### src/rtl/vram_write_sched_if.sv
// Bundle of CPU write port, HDMI timing inputs and picture-memory write strobes
// for vram_write_sched; slave = the scheduler, master = the CPU/video side.
interface vram_write_sched_if #(
   parameter int FIFO_DEPTH = 4
);
   localparam int CNT_W = $clog2(FIFO_DEPTH) + 1;

   logic             cpu_req;
   logic [15:0]      cpu_addr;
   logic [11:0]      cpu_data;
   logic             cpu_ready;
   logic             vid_de;
   logic             vid_vs;
   logic             wr_tile_en;
   logic [13:0]      wr_tile_addr;
   logic [3:0]       wr_tile_data;
   logic             wr_map_en;
   logic [8:0]       wr_map_addr;
   logic [5:0]       wr_map_data;
   logic             wr_pal_en;
   logic [3:0]       wr_pal_addr;
   logic [11:0]      wr_pal_data;
   logic             err;
   logic [CNT_W-1:0] pending;
   logic [7:0]       frame_cnt;

   modport master (
      output cpu_req, cpu_addr, cpu_data, vid_de, vid_vs,
      input  cpu_ready, wr_tile_en, wr_tile_addr, wr_tile_data,
             wr_map_en, wr_map_addr, wr_map_data,
             wr_pal_en, wr_pal_addr, wr_pal_data, err, pending, frame_cnt
   );

   modport slave (
      input  cpu_req, cpu_addr, cpu_data, vid_de, vid_vs,
      output cpu_ready, wr_tile_en, wr_tile_addr, wr_tile_data,
             wr_map_en, wr_map_addr, wr_map_data,
             wr_pal_en, wr_pal_addr, wr_pal_data, err, pending, frame_cnt
   );
endinterface

### src/rtl/vram_write_sched.sv
// Buffers CPU writes to palette / tile definitions / tile map and commits one per clock.
// Define VRAM_BLANK_ONLY_EN to restrict commits to blanking (vid_de = 0).
module vram_write_sched #(
   parameter int FIFO_DEPTH = 4
) (
   input  logic              clk,
   input  logic              resetn,
   vram_write_sched_if.slave bus
);
   localparam int PTR_W = $clog2(FIFO_DEPTH);
   localparam int CNT_W = PTR_W + 1;

   localparam logic [1:0] ST_IDLE  = 2'd0;
   localparam logic [1:0] ST_HOLD  = 2'd1;
   localparam logic [1:0] ST_DRAIN = 2'd2;

   localparam logic [1:0] RG_TILE = 2'd0;
   localparam logic [1:0] RG_MAP  = 2'd1;
   localparam logic [1:0] RG_PAL  = 2'd2;
   localparam logic [1:0] RG_MISS = 2'd3;

   typedef struct packed {
      logic [1:0]  region;
      logic [13:0] addr;
      logic [11:0] data;
   } entry_t;

   entry_t           fifo_q [FIFO_DEPTH];
   entry_t           fifo_d [FIFO_DEPTH];
   logic [PTR_W-1:0] wptr_q, wptr_d, rptr_q, rptr_d;
   logic [CNT_W-1:0] cnt_q, cnt_d;
   logic [1:0]       state_q, state_d;
   logic             tile_en_q, tile_en_d, map_en_q, map_en_d, pal_en_q, pal_en_d;
   logic [13:0]      tile_addr_q, tile_addr_d;
   logic [3:0]       tile_data_q, tile_data_d;
   logic [8:0]       map_addr_q, map_addr_d;
   logic [5:0]       map_data_q, map_data_d;
   logic [3:0]       pal_addr_q, pal_addr_d;
   logic [11:0]      pal_data_q, pal_data_d;
   logic             err_q, err_d, vs_q, vs_d;
   logic [7:0]       frame_q, frame_d;

   logic   permit, ready, accept, push, pop;
   entry_t in_e, head;

`ifdef VRAM_BLANK_ONLY_EN
   assign permit = !bus.vid_de;
`else
   logic vid_de_unused;
   assign permit        = 1'b1;
   assign vid_de_unused = bus.vid_de;
`endif

   // Map window base 0x4000 has zero low bits, so the local index is addr[8:0].
   always_comb begin
      in_e        = '0;
      in_e.region = RG_MISS;
      if (bus.cpu_addr[15:14] == 2'b00) begin
         in_e.region = RG_TILE;
         in_e.addr   = bus.cpu_addr[13:0];
         in_e.data   = {8'h00, bus.cpu_data[3:0]};
      end else if (bus.cpu_addr >= 16'h4000 && bus.cpu_addr <= 16'h412B) begin
         in_e.region = RG_MAP;
         in_e.addr   = {5'd0, bus.cpu_addr[8:0]};
         in_e.data   = {6'h00, bus.cpu_data[5:0]};
      end else if (bus.cpu_addr[15:4] == 12'h420) begin
         in_e.region = RG_PAL;
         in_e.addr   = {10'd0, bus.cpu_addr[3:0]};
         in_e.data   = bus.cpu_data;
      end
   end

   assign ready  = (cnt_q != CNT_W'(FIFO_DEPTH));
   assign accept = bus.cpu_req && ready;
   assign push   = accept && (in_e.region != RG_MISS);
   assign pop    = (state_q != ST_IDLE) && permit;
   assign head   = fifo_q[rptr_q];

   always_comb begin
      fifo_d      = fifo_q;
      wptr_d      = wptr_q;
      rptr_d      = rptr_q;
      tile_en_d   = 1'b0;
      map_en_d    = 1'b0;
      pal_en_d    = 1'b0;
      tile_addr_d = tile_addr_q;
      tile_data_d = tile_data_q;
      map_addr_d  = map_addr_q;
      map_data_d  = map_data_q;
      pal_addr_d  = pal_addr_q;
      pal_data_d  = pal_data_q;
      if (push) begin
         fifo_d[wptr_q] = in_e;
         wptr_d         = wptr_q + PTR_W'(1);
      end
      if (pop) begin
         rptr_d = rptr_q + PTR_W'(1);
         case (head.region)
            RG_TILE: begin
               tile_en_d   = 1'b1;
               tile_addr_d = head.addr;
               tile_data_d = head.data[3:0];
            end
            RG_MAP: begin
               map_en_d   = 1'b1;
               map_addr_d = head.addr[8:0];
               map_data_d = head.data[5:0];
            end
            RG_PAL: begin
               pal_en_d   = 1'b1;
               pal_addr_d = head.addr[3:0];
               pal_data_d = head.data;
            end
            default: ;
         endcase
      end
      cnt_d = cnt_q + CNT_W'(push) - CNT_W'(pop);
      if (cnt_d == '0)  state_d = ST_IDLE;
      else if (permit)  state_d = ST_DRAIN;
      else              state_d = ST_HOLD;
      err_d   = accept && (in_e.region == RG_MISS);
      vs_d    = bus.vid_vs;
      frame_d = frame_q + 8'(bus.vid_vs && !vs_q);
   end

   always_ff @(posedge clk or negedge resetn) begin
      if (!resetn) begin
         for (int i = 0; i < FIFO_DEPTH; i++) fifo_q[i] <= '0;
         wptr_q      <= '0;
         rptr_q      <= '0;
         cnt_q       <= '0;
         state_q     <= ST_IDLE;
         tile_en_q   <= 1'b0;
         map_en_q    <= 1'b0;
         pal_en_q    <= 1'b0;
         tile_addr_q <= '0;
         tile_data_q <= '0;
         map_addr_q  <= '0;
         map_data_q  <= '0;
         pal_addr_q  <= '0;
         pal_data_q  <= '0;
         err_q       <= 1'b0;
         vs_q        <= 1'b0;
         frame_q     <= '0;
      end else begin
         fifo_q      <= fifo_d;
         wptr_q      <= wptr_d;
         rptr_q      <= rptr_d;
         cnt_q       <= cnt_d;
         state_q     <= state_d;
         tile_en_q   <= tile_en_d;
         map_en_q    <= map_en_d;
         pal_en_q    <= pal_en_d;
         tile_addr_q <= tile_addr_d;
         tile_data_q <= tile_data_d;
         map_addr_q  <= map_addr_d;
         map_data_q  <= map_data_d;
         pal_addr_q  <= pal_addr_d;
         pal_data_q  <= pal_data_d;
         err_q       <= err_d;
         vs_q        <= vs_d;
         frame_q     <= frame_d;
      end
   end

   assign bus.cpu_ready    = ready;
   assign bus.wr_tile_en   = tile_en_q;
   assign bus.wr_tile_addr = tile_addr_q;
   assign bus.wr_tile_data = tile_data_q;
   assign bus.wr_map_en    = map_en_q;
   assign bus.wr_map_addr  = map_addr_q;
   assign bus.wr_map_data  = map_data_q;
   assign bus.wr_pal_en    = pal_en_q;
   assign bus.wr_pal_addr  = pal_addr_q;
   assign bus.wr_pal_data  = pal_data_q;
   assign bus.err          = err_q;
   assign bus.pending      = cnt_q;
   assign bus.frame_cnt    = frame_q;
endmodule

### src/flat_wrapper.sv
// flat-port wrapper written by rule: the top's interface ports become plain ports
module vram_write_sched_flat 
#(
   parameter int FIFO_DEPTH = 4
)
  (clk, resetn, bus_cpu_req, bus_cpu_addr, bus_cpu_data, bus_vid_de, bus_vid_vs, bus_cpu_ready, bus_wr_tile_en, bus_wr_tile_addr, bus_wr_tile_data, bus_wr_map_en, bus_wr_map_addr, bus_wr_map_data, bus_wr_pal_en, bus_wr_pal_addr, bus_wr_pal_data, bus_err, bus_pending, bus_frame_cnt);
  vram_write_sched_if #(.FIFO_DEPTH(FIFO_DEPTH)) bus_i ();
  input  logic clk;
  input  logic resetn;
  input wire logic [$bits(bus_i.cpu_req)-1:0] bus_cpu_req;
  input wire logic [$bits(bus_i.cpu_addr)-1:0] bus_cpu_addr;
  input wire logic [$bits(bus_i.cpu_data)-1:0] bus_cpu_data;
  input wire logic [$bits(bus_i.vid_de)-1:0] bus_vid_de;
  input wire logic [$bits(bus_i.vid_vs)-1:0] bus_vid_vs;
  output wire logic [$bits(bus_i.cpu_ready)-1:0] bus_cpu_ready;
  output wire logic [$bits(bus_i.wr_tile_en)-1:0] bus_wr_tile_en;
  output wire logic [$bits(bus_i.wr_tile_addr)-1:0] bus_wr_tile_addr;
  output wire logic [$bits(bus_i.wr_tile_data)-1:0] bus_wr_tile_data;
  output wire logic [$bits(bus_i.wr_map_en)-1:0] bus_wr_map_en;
  output wire logic [$bits(bus_i.wr_map_addr)-1:0] bus_wr_map_addr;
  output wire logic [$bits(bus_i.wr_map_data)-1:0] bus_wr_map_data;
  output wire logic [$bits(bus_i.wr_pal_en)-1:0] bus_wr_pal_en;
  output wire logic [$bits(bus_i.wr_pal_addr)-1:0] bus_wr_pal_addr;
  output wire logic [$bits(bus_i.wr_pal_data)-1:0] bus_wr_pal_data;
  output wire logic [$bits(bus_i.err)-1:0] bus_err;
  output wire logic [$bits(bus_i.pending)-1:0] bus_pending;
  output wire logic [$bits(bus_i.frame_cnt)-1:0] bus_frame_cnt;
  assign bus_i.cpu_req = bus_cpu_req;
  assign bus_i.cpu_addr = bus_cpu_addr;
  assign bus_i.cpu_data = bus_cpu_data;
  assign bus_i.vid_de = bus_vid_de;
  assign bus_i.vid_vs = bus_vid_vs;
  assign bus_cpu_ready = bus_i.cpu_ready;
  assign bus_wr_tile_en = bus_i.wr_tile_en;
  assign bus_wr_tile_addr = bus_i.wr_tile_addr;
  assign bus_wr_tile_data = bus_i.wr_tile_data;
  assign bus_wr_map_en = bus_i.wr_map_en;
  assign bus_wr_map_addr = bus_i.wr_map_addr;
  assign bus_wr_map_data = bus_i.wr_map_data;
  assign bus_wr_pal_en = bus_i.wr_pal_en;
  assign bus_wr_pal_addr = bus_i.wr_pal_addr;
  assign bus_wr_pal_data = bus_i.wr_pal_data;
  assign bus_err = bus_i.err;
  assign bus_pending = bus_i.pending;
  assign bus_frame_cnt = bus_i.frame_cnt;
  vram_write_sched #(.FIFO_DEPTH(FIFO_DEPTH)) u_core (.clk(clk), .resetn(resetn), .bus(bus_i));
endmodule
### config.mk
export PLATFORM = ihp-sg13g2
export DESIGN_NAME = vram_write_sched_flat
export DESIGN_NICKNAME = d
export VERILOG_FILES = /design/src/rtl/vram_write_sched_if.sv /design/src/rtl/vram_write_sched.sv /design/src/flat_wrapper.sv
export SDC_FILE = /design/constraint.sdc
export NUM_CORES = 1
export LEC_CHECK = 0
export BUFFER_PORTS_ARGS = -buffer_cell sg13g2_buf_2
export CORE_AREA = 18 18 190 193
export CTS_BUF_LIST = sg13g2_buf_16
export CTS_CLUSTER_SIZE = 4
export DETAILED_ROUTE_END_ITERATION = 7
export DIE_AREA = 0 0 208 211
export GPL_ROUTABILITY_DRIVEN = 0
export PLACE_DENSITY_LB_ADDON = 0.05
export SYNTH_ARGS = -nofsm -noshare
export SYNTH_HDL_FRONTEND = slang
export SYNTH_SLANG_ARGS = --single-unit
### constraint.sdc
create_clock -name clk -period 5.1 [get_ports clk]
set_clock_uncertainty 0.1 [all_clocks]
set_input_delay 0.51 -clock clk [delete_from_list [all_inputs] [get_ports clk]]
set_output_delay 0.51 -clock clk [all_outputs]
set_load 0.005 [all_outputs]
==> results of run 1 <==
-- Yosys cell counts, types with 5 or more instances --
| cell | instances | area share, % |
|---|---|---|
| sg13g2_a21oi_1 | 5 | 0.31 |
| sg13g2_and2_1 | 35 | 2.2 |
| sg13g2_buf_1 | 16 | 0.80 |
| sg13g2_buf_8 | 9 | 1.5 |
| sg13g2_dfrbpq_1 | 182 | 61 |
| sg13g2_mux2_1 | 165 | 21 |
| sg13g2_mux4_1 | 28 | 7.3 |
| sg13g2_nand2_1 | 8 | 0.40 |
| sg13g2_nor2b_1 | 7 | 0.44 |
| sg13g2_xnor2_1 | 7 | 0.70 |
| sg13g2_xor2_1 | 7 | 0.70 |
-- report_power, final --
group          switching, W  total, W  internal [W]
Combinational      0.000444   0.00122      0.000772
Sequential         0.000175   0.00272       0.00255
Clock              0.000532   0.00193       0.00140
Total               0.00115   0.00587       0.00472
-- cell families (layout without fill, tap and decap cells) --
kind of cell | count (synthesis) | in the layout | synth area share, %
buffers and inverters | 37 | 216 | 3.69
multiplexers | 193 | 193 | 27.9
AND/OR/NAND/NOR | 72 | 72 | 4.63
XOR/XNOR | 14 | 14 | 1.40
AO/OA/AOI/OAI | 14 | 14 | 1.07
flip-flops | 182 | 182 | 61.3
-- state kept, by name, indices dropped and copies added, names as in the netlist, 2 cells and up --
signal                   cells
u_core.bus.pending           3
u_core.wptr_q                2
u_core.rptr_q                2
u_core.bus.wr_map_data       6
u_core.bus.frame_cnt         8
u_core.fifo_q              112
u_core.bus.wr_tile_data      4
u_core.bus.wr_pal_addr       4
u_core.bus.wr_map_addr       9
u_core.bus.wr_tile_addr     14
u_core.bus.wr_pal_data      12
-- metal layers --
metal / track usage (%) / wire [um] / part of all wire, %
Metal5: 0 / 0 / 0
Metal4: 0 / 61 / 0.24
Metal3: 13.4 / 11900 / 47
Metal2: 18.6 / 13400 / 53
-- final cells by class --
| class | instances | area, sq um |
|---|---|---|
| clock buffers | 49 | 2220 |
| inverters | 4 | 21.8 |
| flip-flops and latches | 182 | 8920 |
| multi-input cells | 293 | 5090 |
| clock inverters | 10 | 54.4 |
| fillers | 1404 | 12200 |
| repair buffers | 153 | 1280 |
-- final timing paths --
kind | cells after the start | end | slack, ns
worst min register to register | 1 | u_core.bus.frame_cnt[7] | 0.18
worst max register to register | 7 | u_core.bus.wr_pal_data[8] | 2.76
min in group asynchronous | 1 | u_core.bus.wr_pal_data[3] | 0.37
worst max-delay path | 10 | u_core.fifo_q[60] | 2.16
max in group asynchronous | 6 | u_core.fifo_q[40] | 3.24
worst min-delay path | 1 | u_core.bus.frame_cnt[7] | 0.18
-- critical path, stage by stage --
cell             delay, ns
sg13g2_buf_2          0.08
sg13g2_nor4_2         0.19
sg13g2_nor2b_1        0.21
sg13g2_o21ai_1        0.21
sg13g2_a221oi_1       0.45
sg13g2_and2_1         0.30
sg13g2_buf_1          0.25
sg13g2_buf_1          0.27
sg13g2_buf_1          0.31
sg13g2_mux2_1         0.23
-- stage by stage --
| stage | instances | cell area (sq um) | hold slack (ns) | total power (W) |
|---|---|---|---|---|
| 6_report | 691 | 17600 | 0.175 | 0.00587 |
| 5_1_grt | 691 | 17600 | 0.168 | 0.00608 |
| 4_1_cts | 691 | 17600 | 0.183 | 0.00591 |
| 3_5_place_dp | 632 | 15300 | 0.175 | 0.00398 |
| 3_3_place_gp | 632 | 15300 | 0.173 | 0.00394 |
| 2_1_floorplan | 512 | 14500 | 0.168 | 0.00362 |
==> metrics, run 1 <==
Root Buffer Master=sg13g2_buf_16; count of unique library cells instantiated by Yosys=29; clock tree buffer depth=3; Worst IR Drop VDD=3090 uV; min Tclk post-route=2.94 ns; relative area change from synthesis to final layout=20.9%; total DRC errors in the routed layout=0; Detailed Route Iter0 Violations=113; post-synth net total=545; Worst slew margin=79.9%; Reg2Reg Launch Point=u_core.rptr_q[0]; TritonCTS clock tree=built; Total Nets Final=716; via count of the first global-routing pass=5,178; overall fraction of global-route tracks in use=7.91%; max-fanout violation count=1; launching element type of the critical path=input port; hold-fix buffers at CTS=0; average size of a mapped cell=28.4 sq um; flop and latch count out of synthesis=182; RSZ-0062 raised after global routing=no; final number of hold-violating endpoints=0; global-route congestion overflow total=0; initial standard-cell utilization of the core=48.8%; via count=4,563; Die Area=43,900 sq um; violations in the final reports=max-fanout violations; insertion delay of the later-clocked pin in the worst-skew pair=0.30 ns; CTS H-tree lvls=5; fin crit share=57.7%; crit end category=register; count of cells resized by post-cts repair=0; number of nets with antenna violations after routing=0; status=complete, but fails checks; required arrival time at the worst endpoint=5.18 ns; Std-Cell Rows=46; detail-routed net length per standard cell=36.8 um; number of antenna violations at the first check in global routing=0; die width=208 um; setup TNS after final layout=0 ns; number of ports placed on the die boundary=98; core outline area=29,800 sq um; Netlist Area Pre-Place=14,500 sq um; share of post-route cells with drive strength above 1=21.3%; largest net degree at the start of global routing=17; total leakage power=912 nW; most frequent standard cell in the layout excluding fill and tap cells=sg13g2_dfrbpq_1; startpoint of the most critical hold path=u_core.bus.frame_cnt[7]; cts bufs inserted=49; type of the setup path with the least slack=input port to register; wire length of the first global-routing pass=38.9 mm; final WL=25.4 mm; final setup violating endpoints=0; gate count after technology mapping=512; highest net fanout along the worst path=8; Yosys Warn Count=1; number of slew-limit violations in the final report=0; post-layout worst setup margin=2.16 ns; # Post-CTS Setup Buffers=0; critical path startpoint=bus_cpu_addr[13]; Maximum Capacitance Violations=0; worst setup slack after placement=1.82 ns; buffers added on ports=96; CTS sink cnt=182; estimated wirelength of the detail-placed design=18.6 mm; flip-flop cell with the highest count after synthesis=sg13g2_dfrbpq_1; pin slew with the least headroom to its limit=0.503 ns; TAP cells=0; pwr dens=333 nW/um^2; diode count=0; worst hold path class=register to register; commonest cells after routing, fill and taps aside=sg13g2_dfrbpq_1, sg13g2_mux2_1, sg13g2_buf_2, sg13g2_buf_1, sg13g2_buf_16; fmax=340 MHz; sequential share of the synthesized area=61.3%; number of vias per cell after detailed routing=6.60; Worst EP arrival=3.02 ns; clock-pin slew of the registers on the worst-case setup and hold paths=0.02 ns; Die Span Y=211 um; core utilization of the finished layout=59.0%; count of TritonRoute iterations in the first routing pass=4
Note: power is estimated with default switching activity, not from simulation.
==> inputs of run 2 (changes only) <==
==> constraint.sdc (replaced) <==
create_clock -name clk -period 2.7 [get_ports clk]
set_clock_uncertainty 0.1 [all_clocks]
set_input_delay 0.27 -clock clk [delete_from_list [all_inputs] [get_ports clk]]
set_output_delay 0.27 -clock clk [all_outputs]
set_load 0.005 [all_outputs]
==> run 2 against run 1 <==
The run still ends with max-fanout violations unresolved. Power rose by 89%. Sequential cell count did not move. Die area did not move. Register-to-register slack got worse by 2.1 ns. Via count fell by 0.28%. Worst setup slack got worse by 1.5 ns. Critical path type is now register to register. Critical endpoint is now u_core.bus.wr_tile_data[1]. Largest power group unchanged.
==> metrics, run 2 (synthesis gave the netlist of run 1 again) <==
Std-Cell Rows=46 (unchanged); largest net degree at the start of global routing=17 (unchanged); Reg2Reg Launch Point=u_core.rptr_q[0]; RSZ-0062 raised after global routing=no; global routing usage on Metal3=13.3% (-0.13 points); number of flip-flops under the largest register name=112 (unchanged); type of the setup path with the least slack=register to register; fmax=493 MHz; buffers added on ports=96 (unchanged); commonest cells after routing, fill and taps aside=sg13g2_dfrbpq_1, sg13g2_mux2_1, sg13g2_buf_2, sg13g2_buf_1, sg13g2_buf_16; die width=208 um (unchanged); worst hold path endpoint=u_core.bus.err; pin slew with the least headroom to its limit=0.634 ns (+0.131 ns); clock-pin slew of the registers on the worst-case setup and hold paths=0.02 ns (about the same); highest net fanout along the worst path=8 (unchanged); worst hold path class=input port to register; number of fill cells=1,399 (-0.36%); reg-to-reg setup timing slack=0.67 ns (-2.09 ns); Maximum Capacitance Violations=0 (unchanged); Root Buffer Master=sg13g2_buf_16; cts bufs inserted=49 (unchanged); max-fanout violation count=1 (unchanged); register ranked first by flip-flop count=u_core.fifo_q; number of nets with antenna violations after routing=0 (unchanged); final number of hold-violating endpoints=0 (unchanged); via count=4,550 (-0.28%); count of cells resized by post-cts repair=0 (unchanged); startpoint of the most critical hold path=bus_cpu_req; TAP cells=0 (unchanged); min Tclk post-route=2.03 ns; diode count=0 (unchanged); global-route congestion overflow total=0 (unchanged); number of ports placed on the die boundary=98 (unchanged); fin crit share=75.1%; Detailed Route Iter0 Violations=148 (+31%); worst flop-to-flop path endpoint=u_core.bus.wr_tile_data[1]; TritonCTS clock tree=built; Metal4 Use GR=0% (unchanged); violations in the final reports=max-fanout violations; Metal3 Wirelength=11.8 mm (-0.93%); number of vias per cell after detailed routing=6.50 (-1.6%); crit path max-delay cell type=sg13g2_nor2b_1; insertion delay of the later-clocked pin in the worst-skew pair=0.28 ns (-0.02 ns); CP dominant cell by count=sg13g2_nor2b_1; launching element type of the critical path=register; Pwr Total=0.0111 W (+89%); final WL=25.6 mm (+0.42%); Worst EP arrival=2.09 ns (-0.93 ns); required arrival time at the worst endpoint=2.77 ns (-2.41 ns); number of slew-limit violations in the final report=0 (unchanged); clock tree buffer depth=3 (unchanged); routed wl Metal4=186 um (+200%); Crit path depth=5 (-5); estimated wirelength of the detail-placed design=18.6 mm (about the same); wire length of the first global-routing pass=39.3 mm (+1.2%); crit end category=register; CTS sink cnt=182 (unchanged); via count of the first global-routing pass=5,262 (+1.6%); count of cells along the worst register-to-register path=5 (-2); Total Nets Final=725 (+1.3%); share of post-route cells with drive strength above 1=22.4% (+1.2 points); detail-routed net length per standard cell=36.5 um (-0.87%); CTS H-tree lvls=5 (unchanged); post-route Metal2 wirelength=13.5 mm (+0.71%); status=complete, but fails checks; busiest grt layer=Metal2; pwr dens=626 nW/um^2 (+88%); Worst slew margin=74.7% (-5.2 points); Hold Path Stages=2 (+1); number of antenna violations at the first check in global routing=0 (unchanged); initial standard-cell utilization of the core=48.8% (unchanged); Metal2 capacity usage during global routing=18.8% (+0.22 points); total DRC errors in the routed layout=0 (unchanged); total leakage power=909 nW (-0.31%); Worst IR Drop VDD=5880 uV (+91%); most frequent standard cell in the layout excluding fill and tap cells=sg13g2_dfrbpq_1; relative area change from synthesis to final layout=21.6%; Die Span Y=211 um (unchanged); ordered list of cells on the worst path=mux4_1 -> nor2b_1 -> nor2b_1 -> buf_2 -> mux2_1; family of cells with the greatest summed delay on the critical path=simple AND/OR/NAND/NOR gates; count of TritonRoute iterations in the first routing pass=4 (unchanged); Die Area=43,900 sq um (unchanged); CP Buf/Inv Count=1 (-3); core outline area=29,800 sq um (unchanged); final setup violating endpoints=0 (unchanged); overall fraction of global-route tracks in use=7.92% (+0.013 points); setup TNS after final layout=0 ns (unchanged); delay contributed by the slowest stage of the critical path=0.53 ns (+0.08 ns)
run 2: changes by cell type in the layout (fill, tap and decap cells not counted):
cell,delta
sg13g2_buf_4,+1
sg13g2_buf_2,+9
sg13g2_buf_1,-2
sg13g2_dlygate4sd3_1,+1
run 2: cell type report:
type                       count  area (sq um)  area share, %
multi-input combinational    293          5090           28.8
sequential                   182          8920           50.4
clock inverter                10          54.4          0.308
inverter                       4          21.8          0.123
timing repair buffer         162          1380           7.82
clock buffer                  49          2220           12.6
run 2: layer usage:
metal / vias to the layer above / part of all wire [%]
Metal1: 2409 / -
Metal4: 0 / 0.73
Metal3: 29 / 46
Metal2: 2112 / 53
Metal5: - / 0
run 2: worst max-delay path by stage:
stage,from,to,slack [ns]
finish,u_core.rptr_q[0],u_core.bus.wr_tile_data[1],0.67
global route,u_core.rptr_q[0],u_core.bus.wr_tile_addr[11],0.52
floorplan,bus_cpu_addr[2],u_core.fifo_q[0],0.99
global placement,bus_cpu_addr[13],u_core.fifo_q[33],0.51
detailed placement,bus_cpu_addr[13],u_core.fifo_q[35],0.46
CTS,u_core.rptr_q[0],u_core.bus.wr_tile_addr[10],0.61
run 2: where the power goes:
part / internal, W / switching, W / total (W)
logic: 0.00147 / 0.000830 / 0.00230
registers: 0.00481 / 0.000335 / 0.00515
clock network: 0.00264 / 0.000997 / 0.00364
run 2: per-stage QoR:
step	hold slack (ns)	setup WS, ns	util, %	cell area [sq um]	cells
2_1_floorplan	0.168	0.987	-	14500	512
3_3_place_gp	0.173	0.511	51.7	15400	640
3_5_place_dp	0.179	0.456	51.7	15400	640
4_1_cts	0.0353	0.611	59.4	17700	700
5_1_grt	0.0401	0.517	59.4	17700	700
6_report	0.0506	0.673	59.4	17700	700
run 2: worst register-to-register path: stages, from the launching register on:
cell,delay [ns]
sg13g2_dfrbpq_1,0.39
sg13g2_mux4_1,0.33
sg13g2_nor2b_1,0.08
sg13g2_nor2b_1,0.53
sg13g2_buf_2,0.30
sg13g2_mux2_1,0.19
run 2: timing repair:
item,CTS,global route
setup buffers,0,0
hold endpoints to repair,1,0
hold buffers,1,0
==> inputs of run 3 (changes only) <==
==> constraint.sdc (replaced) <==
create_clock -name clk -period 1.95 [get_ports clk]
set_clock_uncertainty 0.1 [all_clocks]
set_input_delay 0.195 -clock clk [delete_from_list [all_inputs] [get_ports clk]]
set_output_delay 0.195 -clock clk [all_outputs]
set_load 0.005 [all_outputs]
==> run 3 against run 2 <==
The run still ends with max-fanout violations unresolved. Via count increased by 1.7%. Critical path depth decreased by 1. Cell count increased by 1.4%. Sequential cell count unchanged. Die area unchanged. Maximum frequency increased by 21%. Final area increased by 2.4%. Critical path type unchanged. Critical endpoint is now u_core.bus.wr_map_data[2]. Utilization increased by 1.4 points. Global-route usage increased by 0.051 points. Register-to-register slack got worse by 0.40 ns.
==> metrics, run 3 (synthesis gave the netlist of run 1 again) <==
Die Area=43,900 sq um (unchanged); fin crit share=86.2% (+11 points); Die Span Y=211 um (unchanged); Std-Cell Rows=46 (unchanged); buffers added on ports=96 (unchanged); cts bufs inserted=49 (unchanged); global-route congestion overflow total=0 (unchanged); CTS sink cnt=182 (unchanged); launching element type of the critical path=register; number of slew-limit violations in the final report=0 (unchanged); Detailed Route Iter0 Violations=130 (-12%); relative area change from synthesis to final layout=24.5%; min Tclk post-route=1.68 ns (-0.347 ns); total DRC errors in the routed layout=0 (unchanged); die width=208 um (unchanged); estimated wirelength of the detail-placed design=18.9 mm (+1.6%); worst hold path class=input port to asynchronous set/reset pin; Reg2Reg Launch Point=u_core.rptr_q[0]; diode count=0 (unchanged); Total Nets Final=735 (+1.4%); setup TNS after final layout=0 ns (unchanged); overall fraction of global-route tracks in use=7.97% (+0.051 points); total leakage power=907 nW (-0.29%); Worst EP arrival=1.75 ns (-0.34 ns); TritonCTS clock tree=built; busiest grt layer=Metal2; required arrival time at the worst endpoint=2.02 ns (-0.75 ns); CTS H-tree lvls=5 (unchanged); TAP cells=0 (unchanged); count of TritonRoute iterations in the first routing pass=4 (unchanged); # Post-CTS Setup Buffers=0 (unchanged); via count of the first global-routing pass=5,227 (-0.67%); placed cell areas=15,800 sq um (+2.6%); number of nets with antenna violations after routing=0 (unchanged); number of flip-flops under the largest register name=112 (unchanged); register ranked first by flip-flop count=u_core.fifo_q; number of antenna violations at the first check in global routing=0 (unchanged); global routing usage on Metal3=13.1% (-0.19 points); Min Hold Slack=0.0788 ns (+0.0282 ns); max-fanout violation count=1 (unchanged); detail-routed net length per standard cell=36.3 um (-0.47%); number of vias per cell after detailed routing=6.52 (+0.26%); final number of hold-violating endpoints=0 (unchanged); core outline area=29,800 sq um (unchanged); clock tree buffer depth=3 (unchanged); commonest cells after routing, fill and taps aside=sg13g2_dfrbpq_1, sg13g2_mux2_1, sg13g2_buf_2, sg13g2_buf_16, sg13g2_buf_1; most frequent standard cell in the layout excluding fill and tap cells=sg13g2_dfrbpq_1; fmax=595 MHz (+21%); number of ports placed on the die boundary=98 (unchanged); clock-pin slew of the registers on the worst-case setup and hold paths=0.02 ns (about the same); status=complete, but fails checks; wire length of the first global-routing pass=39.2 mm (-0.33%); Maximum Capacitance Violations=0 (unchanged); RSZ-0062 raised after global routing=no; Root Buffer Master=sg13g2_buf_16; type of the setup path with the least slack=register to register; largest net degree at the start of global routing=17 (unchanged); Worst IR Drop VDD=6670 uV (+13%); Metal4 Use GR=0% (unchanged); crit end category=register; highest net fanout along the worst path=8 (unchanged); final setup violating endpoints=0 (unchanged); pwr dens=857 nW/um^2 (+37%); pin slew with the least headroom to its limit=0.451 ns (-0.183 ns); insertion delay of the later-clocked pin in the worst-skew pair=0.29 ns (about the same); violations in the final reports=max-fanout violations; critical path startpoint=u_core.rptr_q[0]; final WL=25.8 mm (+0.95%); via count=4,627 (+1.7%); initial standard-cell utilization of the core=48.8% (unchanged); Metal2 capacity usage during global routing=19.3% (+0.47 points); share of post-route cells with drive strength above 1=24.2% (+1.8 points); Worst slew margin=82.0% (+7.3 points); final instance area=18,100 sq um (+2.4%)
==> run 3: what timing repair did <==
item | CTS | global route
endpoints found under the setup margin | 0 | 0
hold endpoints to repair | 2 | 0
hold buffers | 2 | 0
resized for setup | 0 | 0
==> run 3: metrics by stage <==
step | setup WS [ns] | total power, W | instances | utilization (%)
after global placement | 0.100 | 0.0105 | 649 | 53.0
after detailed placement | 0.0922 | 0.0106 | 649 | 53.0
final | 0.270 | 0.0155 | 710 | 60.8
after global routing | 0.165 | 0.0161 | 710 | 60.8
after CTS | 0.246 | 0.0156 | 710 | 60.8
after floorplan | 0.312 | 0.00946 | 512 | -
==> run 3: worst paths after layout <==
check	endpoint	slack (ns)	cells past startpoint
worst max register to register	u_core.bus.wr_map_data[2]	0.27	4
worst min register to register	u_core.bus.frame_cnt[2]	0.19	1
worst max-delay path	u_core.bus.wr_map_data[2]	0.27	4
worst min-delay path	u_core.bus.wr_pal_data[9]	0.08	1
min in group clk	u_core.fifo_q[3]	0.10	3
max in group asynchronous	u_core.bus.frame_cnt[6]	1.08	4
==> run 3: power breakdown <==
group	internal (W)	total, W	switching [W]
registers	0.00669	0.00716	0.000466
logic	0.00213	0.00333	0.00120
clock network	0.00365	0.00504	0.00139
total	0.0125	0.0155	0.00305
==> run 3: layout make-up <==
class | count | area, sq um
Sequential cell | 182 | 8920
Inverter | 4 | 21.8
Fill cell | 1331 | 11700
Multi-Input combinational cell | 293 | 5090
Clock inverter | 10 | 54.4
Timing Repair Buffer | 172 | 1800
Clock buffer | 49 | 2220
==> run 3: critical path, cell delays in order, from the launching register on <==
cell and delay [ns]:
sg13g2_dfrbpq_1 0.30, sg13g2_buf_1 0.24, sg13g2_buf_1 0.41, sg13g2_mux4_1 0.37, sg13g2_mux2_1 0.14
==> run 3: routing by layer <==
layer | wire (um) | vias to the layer above
Metal1 | - | 2418
Metal4 | 106 | 0
Metal2 | 13900 | 2182
Metal3 | 11800 | 27
Metal5 | 0 | -
